<file path="src/rtl/irq_pkg.sv">
`default_nettype none
// ============================================================================
// Module      : irq_pkg
// Description : Shared definitions for the interrupt controller: FSM state
//               encoding, register offsets (addr[4:3]) and the lowest-index
//               priority encoder used to pick the CAUSE on acknowledge.
// Ports       : none (package)
// Revision    : 1.0 - initial release
// ============================================================================
package irq_pkg;

  localparam int NSRC_MAX = 16;
  localparam int CAUSE_W  = 4;

  typedef enum logic [1:0] {
    ST_IDLE    = 2'd0,
    ST_REQ     = 2'd1,
    ST_SERVICE = 2'd2
  } irq_state_e;

  localparam logic [1:0] REG_PENDING = 2'd0;
  localparam logic [1:0] REG_MASK    = 2'd1;
  localparam logic [1:0] REG_CAUSE   = 2'd2;
  localparam logic [1:0] REG_EOI     = 2'd3;

  // Index of the lowest set bit; 0 when the vector is empty (callers only
  // use the result when at least one bit is set).
  function automatic logic [CAUSE_W-1:0] lowest_set(input logic [NSRC_MAX-1:0] vec);
    logic [CAUSE_W-1:0] idx;
    idx = '0;
    for (int i = NSRC_MAX - 1; i >= 0; i--) begin
      if (vec[i]) idx = CAUSE_W'(i);
    end
    return idx;
  endfunction

endpackage
`default_nettype wire

</file>
<file path="src/rtl/irq_sync_edge.sv">
`default_nettype none
// ============================================================================
// Module      : irq_sync_edge
// Description : One interrupt source: 2-flop synchronizer followed by a
//               rising-edge detector with its own history flop.
// Ports       : clk        - clock
//               reset      - asynchronous active-low reset
//               src        - asynchronous source input
//               edge_pulse - one-cycle pulse on a synchronized rising edge
// Revision    : 1.0 - initial release
// ============================================================================
module irq_sync_edge (
  input  logic clk,
  input  logic reset,
  input  logic src,
  output logic edge_pulse
);

  logic sync1_q, sync1_d;
  logic sync2_q, sync2_d;
  logic prev_q,  prev_d;

  always_comb begin
    sync1_d = src;
    sync2_d = sync1_q;
    prev_d  = sync2_q;
  end

  always_ff @(posedge clk or negedge reset) begin
    if (!reset) begin
      sync1_q <= 1'b0;
      sync2_q <= 1'b0;
      prev_q  <= 1'b0;
    end else begin
      sync1_q <= sync1_d;
      sync2_q <= sync2_d;
      prev_q  <= prev_d;
    end
  end

  // History flop resets to 0, so a source already high at reset release
  // produces exactly one event.
  assign edge_pulse = sync2_q & ~prev_q;

endmodule
`default_nettype wire

</file>
<file path="src/rtl/irq_controller.sv">
`default_nettype none
// ============================================================================
// Module      : irq_controller
// Description : NSRC-source interrupt controller with PENDING (W1C), MASK,
//               CAUSE and EOI registers and an IDLE/REQ/SERVICE handshake
//               FSM driving a registered ExtIRQ.
// Ports       : clk, reset (async active-low)
//               irq_src[NSRC]  - asynchronous sources, rising edge = event
//               ExtIRQ         - registered request to the processor
//               ExtIAck        - processor acknowledge (level)
//               cs, addr, writeData, writeEnable, readEnable, readData
//                              - bus slave; addr[4:3] selects the register
// Revision    : 1.0 - initial release
// ============================================================================
module irq_controller #(
  parameter int NSRC = 8,
  parameter int N    = 64
) (
  input  logic            clk,
  input  logic            reset,
  input  logic [NSRC-1:0] irq_src,
  output logic            ExtIRQ,
  input  logic            ExtIAck,
  input  logic            cs,
  input  logic [N-1:0]    addr,
  input  logic [N-1:0]    writeData,
  input  logic            writeEnable,
  input  logic            readEnable,
  output logic [N-1:0]    readData
);

  import irq_pkg::*;

  logic [NSRC-1:0]     edge_vec;
  logic [NSRC-1:0]     pending_q, pending_d;
  logic [NSRC-1:0]     mask_q,    mask_d;
  logic [CAUSE_W-1:0]  cause_q,   cause_d;
  irq_state_e          state_q,   state_d;
  logic                ext_irq_q, ext_irq_d;

  logic [NSRC-1:0]     active;
  logic [CAUSE_W-1:0]  first_idx;
  logic [1:0]          reg_sel;
  logic                bus_wr;
  logic                eoi_wr;
  logic                ack_take;
  logic                unused_bits;

  // --------------------------------------------------------------------------
  // Per-source synchronizer and edge detector
  // --------------------------------------------------------------------------
  for (genvar i = 0; i < NSRC; i++) begin : g_src
    irq_sync_edge u_sync_edge (
      .clk        (clk),
      .reset      (reset),
      .src        (irq_src[i]),
      .edge_pulse (edge_vec[i])
    );
  end

  assign reg_sel   = addr[4:3];
  assign bus_wr    = cs & writeEnable;
  assign eoi_wr    = bus_wr && (reg_sel == REG_EOI);
  assign active    = pending_q & mask_q;
  assign first_idx = lowest_set(NSRC_MAX'(active));
  // Ack only takes effect while a masked-in request is still outstanding;
  // an emptied request falls back to IDLE instead.
  assign ack_take  = (state_q == ST_REQ) && ExtIAck && (active != '0);

  assign unused_bits = ^{addr[N-1:5], addr[2:0], writeData[N-1:NSRC]};

  // --------------------------------------------------------------------------
  // FSM: state register
  // --------------------------------------------------------------------------
  always_ff @(posedge clk or negedge reset) begin
    if (!reset) begin
      state_q   <= ST_IDLE;
      ext_irq_q <= 1'b0;
    end else begin
      state_q   <= state_d;
      ext_irq_q <= ext_irq_d;
    end
  end

  // --------------------------------------------------------------------------
  // FSM: next-state logic
  // --------------------------------------------------------------------------
  always_comb begin
    state_d = state_q;
    unique case (state_q)
      ST_IDLE: begin
        if (active != '0) state_d = ST_REQ;
      end
      ST_REQ: begin
        if (active == '0)  state_d = ST_IDLE;
        else if (ExtIAck)  state_d = ST_SERVICE;
      end
      ST_SERVICE: begin
        if (eoi_wr) state_d = ST_IDLE;
      end
      default: state_d = ST_IDLE;
    endcase
  end

  // --------------------------------------------------------------------------
  // FSM: output logic. ExtIRQ is decoded from the next state and registered
  // alongside it, so it is a glitch-free Moore output that is 1 only in REQ.
  // --------------------------------------------------------------------------
  always_comb begin
    ext_irq_d = (state_d == ST_REQ);
  end

  assign ExtIRQ = ext_irq_q;

  // --------------------------------------------------------------------------
  // Register file
  // --------------------------------------------------------------------------
  always_comb begin
    pending_d = pending_q;
    mask_d    = mask_q;
    cause_d   = cause_q;

    if (bus_wr && (reg_sel == REG_PENDING)) begin
      pending_d = pending_d & ~writeData[NSRC-1:0];
    end
    if (bus_wr && (reg_sel == REG_MASK)) begin
      mask_d = writeData[NSRC-1:0];
    end
    if (ack_take) begin
      cause_d = first_idx;
      for (int i = 0; i < NSRC; i++) begin
        if (first_idx == CAUSE_W'(i)) pending_d[i] = 1'b0;
      end
    end
    // New events are applied last so a simultaneous clear never loses them.
    pending_d = pending_d | edge_vec;
  end

  always_ff @(posedge clk or negedge reset) begin
    if (!reset) begin
      pending_q <= '0;
      mask_q    <= '0;
      cause_q   <= '0;
    end else begin
      pending_q <= pending_d;
      mask_q    <= mask_d;
      cause_q   <= cause_d;
    end
  end

  // --------------------------------------------------------------------------
  // Combinational read mux
  // --------------------------------------------------------------------------
  always_comb begin
    readData = '0;
    if (cs && readEnable) begin
      unique case (reg_sel)
        REG_PENDING: readData[NSRC-1:0]    = pending_q;
        REG_MASK:    readData[NSRC-1:0]    = mask_q;
        REG_CAUSE:   readData[CAUSE_W-1:0] = cause_q;
        default:     readData              = '0;
      endcase
    end
  end

endmodule
`default_nettype wire

</file>
<file path="config.mk">
export PLATFORM = asap7
export DESIGN_NAME = irq_controller
export DESIGN_NICKNAME = d
export VERILOG_FILES = /design/src/rtl/irq_pkg.sv /design/src/rtl/irq_sync_edge.sv /design/src/rtl/irq_controller.sv
export SDC_FILE = /design/constraint.sdc
export NUM_CORES = 1
export LEC_CHECK = 0
export BUFFER_PORTS_ARGS = -buffer_cell BUFx2_ASAP7_75t_R
export CAP_MARGIN = 40
export CORE_MARGIN = 0.75
export CORE_UTILIZATION = 38
export CORNER = WC
export CTS_CLUSTER_SIZE = 16
export DETAILED_ROUTE_END_ITERATION = 10
export GPL_TIMING_DRIVEN = 1
export HOLD_SLACK_MARGIN = 10.0
export PLACE_DENSITY_LB_ADDON = 0.25
export SYNTH_ARGS = -nofsm -noshare
export SYNTH_HDL_FRONTEND = slang
export SYNTH_SLANG_ARGS = --single-unit
</file>
<file path="constraint.sdc">
# times in ps, capacitances in fF
create_clock -name clk -period 320 [get_ports clk]
set_clock_uncertainty 5 [all_clocks]
set_input_delay 48 -clock clk [delete_from_list [all_inputs] [get_ports clk]]
set_output_delay 48 -clock clk [all_outputs]
set_load 3 [all_outputs]
</file>
# [Yosys cells after proc, flatten, opt, wreduce, memory -nomap -nowiden]
# Cells that the tools add are included.
# W data, S select, Z words.
[word_totals] ff_bits=47 in_bits=142 output_inout_bits=65
[classes] eq_ne=13 n_mux=26 bitwise=21 reduce_logical=11
[ops] cell="$mux W8" n=3
[ops] cell="$mux W4" n=5
[ops] cell="$and A8 B8 Y8" n=2
[ops] cell="$eq A4 B3 Y1 const B" n=4
[ops] cell="$pmux W4 S3" n=1
[ops] cell="$and A1 B1 Y1" n=9
[ops] cell="$mux W3" n=3
[ops] cell="$eq A4 B2 Y1 const B" n=2
[ops] cell="$logic_not A8 Y1" n=1
[ops] cell="$mux W1" n=8
[ops] cell="$mux W2" n=4
[ops] cell="$not A1 Y1" n=8
[ops] cell="$not A8 Y8" n=1
[ops] cell="$or A8 B8 Y8" n=1
[ops] cell="$pmux W4 S2" n=1
[ops] cell="$reduce_bool A8 Y1" n=1
[ops] cell="$eq A2 B1 Y1 const B" n=3
[ops] cell="$eq A2 B2 Y1 const B" n=3
[ops] cell="$logic_and A1 B1 Y1" n=6
[ops] cell="$pmux W2 S3" n=1
[ops] cell="$eq A4 B1 Y1 const B" n=1
[ops] cell="$logic_not A2 Y1" n=2
[ops] cell="$logic_not A4 Y1" n=1

# [Depth between registers and ports, before layout]
[logic_depth] ltp_word=13 mapped_depth=6

# [Modules after synthesis]
# From an unflattened synthesis, not the netlist that was laid out.
[unflattened] cells_unflattened=259 area_unflattened_um2=35.998
[by_module_without_submodules] mod="irq_controller" instances=1 cells_each=203 area_each_um2=24.334 seq_area_each_um2=7.961
[by_module_without_submodules] mod="irq_sync_edge" instances=8 cells_each=7 area_each_um2=1.458 seq_area_each_um2=1.137

# [Least setup slack after synthesis]
# OpenSTA, ideal clock, no wires.
[synth_timing] path_type="reg2reg" from="register pending_q[0]" to="register pending_q[3]" setup_ps=35.7 arrival_ps=304.7 required_time_ps=279.3 slack_ps=-25.5 path_stages_with_launch=5 n_path_buf=0 synth_period_minus_slack_ps=345.5 cell_sequence="DFFASRHQNx1 -> OR2x2 -> AO33x2 -> AOI21x1 -> AO221x1"
[synth_via] elab_chain_cells=6
[synth_rtl] item="from (decl)" line_no="irq_controller.sv:35" text="logic [NSRC-1:0] pending_q, pending_d;"
[synth_rtl] item="from (signal assigned)" line_no="irq_controller.sv:145" text="pending_q <= pending_d;"
[synth_rtl] item="$and A8 B8 Y8 (*)" line_no="irq_controller.sv:64" text="assign active = pending_q & mask_q;"
[synth_rtl] item="$mux W4" line_no="irq_pkg.sv:32" text="if (vec[i]) idx = CAUSE_W'(i);"
[synth_rtl] item="$eq A4 B2 Y1" line_no="irq_controller.sv:132" text="if (first_idx == CAUSE_W'(i)) pending_d[i] = 1'b0;"
[synth_rtl] item="$mux W1" line_no="irq_controller.sv:132"
[synth_rtl] item="$mux W8 (*)" line_no="irq_controller.sv:129" text="if (ack_take) begin"
[synth_rtl] item="$or A8 B8 Y8 (*)" line_no="irq_controller.sv:136" text="pending_d = pending_d | edge_vec;"
[synth_rtl] item="named net pending_d[3]" line_no="irq_controller.sv:35"
# Mark *: on every way through the listed nets, which the timed path passes. The rest lies on a longest branch.
# A chain may end at the register's enable or synchronous reset.

# [Final worst setup path]
[layout_timing] from="register mask_q[0]" to="output readData[0]"
[layout_via] elab_chain_cells=2
[layout_rtl] item="from (decl)" line_no="irq_controller.sv:36" text="logic [NSRC-1:0] mask_q, mask_d;"
[layout_rtl] item="from (signal assigned)" line_no="irq_controller.sv:146" text="mask_q <= mask_d;"
[layout_rtl] item="$pmux W4 S3" line_no="irq_controller.sv:157" text="unique case (reg_sel)"
[layout_rtl] item="$mux W8" line_no="irq_controller.sv:156" text="if (cs && readEnable) begin"
[layout_rtl] item="to (decl)" line_no="irq_controller.sv:29" text="output logic [N-1:0] readData"
# No other way between the ends.

==> results.cfg <==
[floorplanning]
initial_utilization_pct = 38.9
coreArea_um2 = 90.8
fp.dieH_um = 11.1
fp.dieW_um = 11.1
row_count = 35
dieArea_um2 = 124
io_pins = 207

[timing]
slew_viol_final = 0
hold_violations = 0
fin_crit_ps = 421
worst_slew_pin_slew_ps = 110
fmax_mhz = 2380
maxSlewHeadroom_pct = 65.5
setup_ws_ps = -101
setup_tns_ps = -1301
finalCritPeriodShare_pct = 131
rsz0062_at_grt = yes
setup_viol = 21

[pwr]
combPwrFrac_pct = 45.9
finalPower_mw = 0.406
pwr-share-seq_pct = 37.1
internal-power_mw = 0.255
p_sw_mw = 0.151
vdd_drop_max_mv = 2.18
leakage_nw = 476
power_density_nw_per_um2 = 8270
power_frac_clock_pct = 16.9
switching_share_pct = 37.1

[setup_path]
critical_path_class = reg2out
crit_fanout = 2
end_kind = output port
cp.arrival_ps = 368
crit_required_ps = 267
crit_path_start_kind = register

[global_routing]
overflow = 0
first_global_vias = 2526
grt_pass1_wl_mm = 1.11
gr-usage-all-layers_pct = 6.98
grt_max_degree = 30

[placed_design]
gp_congestion = 0.572
dp.cells = 427
placedInstanceArea_um2 = 42.0
port_buffers = 32
dp.final_hpwl_um = 519
dp_slack_ps = -46.5

[clock_tree]
cts.clk_slew.worst_paths_ps = 76
cts.sinks = 45
insertion_delay_ps = 88
cts_tree = built
cts_root_buffer = BUFx2
h-tree-depth = 2
cts_made_buffers = 5
cts_buffer_depth = 2

[detailed_routing]
wl_per_cell_um = 1.38
num_vias = 2652
drt_pre_antenna_iters = 3
final_antenna_net_count = 0
drt-initial-drc-count = 75
drc = 0
viasPerCell = 5.21
wirelength_um = 700

[run_status]
status = finished with violations
violations = negative setup slack

[logic_synthesis]
synth.avg_cell_area_um2 = 0.138
postSynthCellCount = 255
synth_top_area_share_pct = 48.3
netlist_top_cells_area = DFFASRHQNx1 (48%), BUFx2 (13%), INVx1 (4.5%)
synth.distinct_cells = 34
syn-cell-area_um2 = 35.3
ys_ff_latch = 45
yosysSeqAreaShare_pct = 48.3
synth_ff_type = DFFASRHQNx1
async_flop_share_pct = 100
synth_top_area_cell = DFFASRHQNx1
ys.warnings.count = 1

[cells_and_area]
area_growth_pct = 39.2
drive_gt1_share_pct = 44.2
nets = 580
fill_cells = 522
layout_common_cells = BUFx2 (115), TIELOx1 (56), DFFASRHQNx1 (45), TIEHIx1 (45), INVx1 (35)
instances_no_fill = 509
fin_area_um2 = 49.1
final_common_cell = BUFx2
num_antenna_cells = 0

[worst_hold_path]
min_path_type = in2reg

[run]
drv_cap = 0
power by group through the flow:
| stage | Clock [mW] | Combinational (mW) | Sequential [mW] |
|---|---|---|---|
| 3_5_place_dp | 0 | 0.144 | 0.161 |
| 4_1_cts | 0.0699 | 0.181 | 0.151 |
| 3_3_place_gp | 0 | 0.143 | 0.160 |
| 5_1_grt | 0.0742 | 0.196 | 0.152 |
| 6_report | 0.0688 | 0.187 | 0.151 |
| 2_1_floorplan | 0 | 0.112 | 0.159 |
logic make-up after synthesis:
group                  count (synthesis)  share of synthesized area, %
buffers and inverters                103                          18.8
and+or+nand+nor                       47                          12.1
DFF                                   45                          48.3
other                                  2                         0.248
AOI/OAI and AO/OA                     58                          20.5
timing repair:
action                                 4_1_cts  5_1_grt
resized for setup                           32        2
setup buffers                               19        6
pin swaps                                   18        4
endpoints found under the hold margin       39        9
hold buffers                                42        9
setup endpoints to repair                   20       20
critical path, cell delays in order (launching register included):
cell	delay, ps
DFFASRHQNx1	112
AND2x2	40
AO21x1	35
OAI22x1	21
AND3x1	40
BUFx3	31
per-stage QoR:
step           hold slack [ps]  utilization (%)
6_report                  18.0             54.1
3_5_place_dp              49.9             46.2
3_3_place_gp              49.7             46.2
5_1_grt                   10.4             54.1
4_1_cts                   10.4             53.0
2_1_floorplan             14.8                -
layout make-up:
type                            count  area, µm²  area share [%]
Clock buffer                        5      0.365           0.742
Clock inverter                      3      0.583            1.19
Inverter                           37       1.65            3.35
Multi-Input combinational cell    105       11.5            23.5
Sequential cell                    45       17.1            34.7
Tap cell                           70       2.04            4.15
Tie cell                          101       4.42            8.99
Timing Repair Buffer              143       11.5            23.4
final timing paths:
check / start / endpoint / slack (ps) / cells past startpoint
worst max-delay path: mask_q[0]$_DFFE_PN0P_ / readData[0] / -101 / 5
worst min-delay path: irq_src[2] / g_src[2].u_sync_edge.sync1_q$_DFF_PN0_ / 18 / 4
worst max register to register: mask_q[0]$_DFFE_PN0P_ / pending_q[3]$_DFF_PN0_ / -94 / 6
worst min register to register: g_src[1].u_sync_edge.sync1_q$_DFF_PN0_ / g_src[1].u_sync_edge.prev_d$_DFF_PN0_ / 50 / 1
max in group asynchronous: reset / g_src[1].u_sync_edge.sync1_q$_DFF_PN0_ / 219 / 5
min in group asynchronous: reset / g_src[2].u_sync_edge.sync1_q$_DFF_PN0_ / 28 / 5
cell usage after synthesis (2+ instances only):
cell,number
AO21x1,13
AND2x2,8
OR3x1,2
NOR2x1,4
OA21x2,9
OR4x1,3
AO32x1,2
INVx1,36
DFFASRHQNx1,45
OA211x2,6
NAND2x1,12
OAI22x1,8
OR2x2,7
OA22x2,5
OA31x2,2
BUFx6f,2
BUFx2,62
AOI21x1,4
AND3x1,7
AO221x1,3
BUFx3,2
sequential cells by signal, indices dropped and copies added, names as in the netlist:
register,count
g_src.u_sync_edge.prev_d,8
g_src.u_sync_edge.prev_q,8
g_src.u_sync_edge.sync1_q,8
mask_q,8
pending_q,8
cause_q,3
ExtIRQ,1
state_q,1
per-layer routing:
metal	wire, µm	part of all wire (%)	vias to the layer above	GRT usage, %
M1	-	-	1043	-
M6	0	0	0	0
M2	268	38	1409	15.7
M5	35	5.0	0	2.48
M7	0	0	-	0
M3	332	47	153	13.5
M4	64	9.1	47	2.65
(Power assumes the default switching activity.)
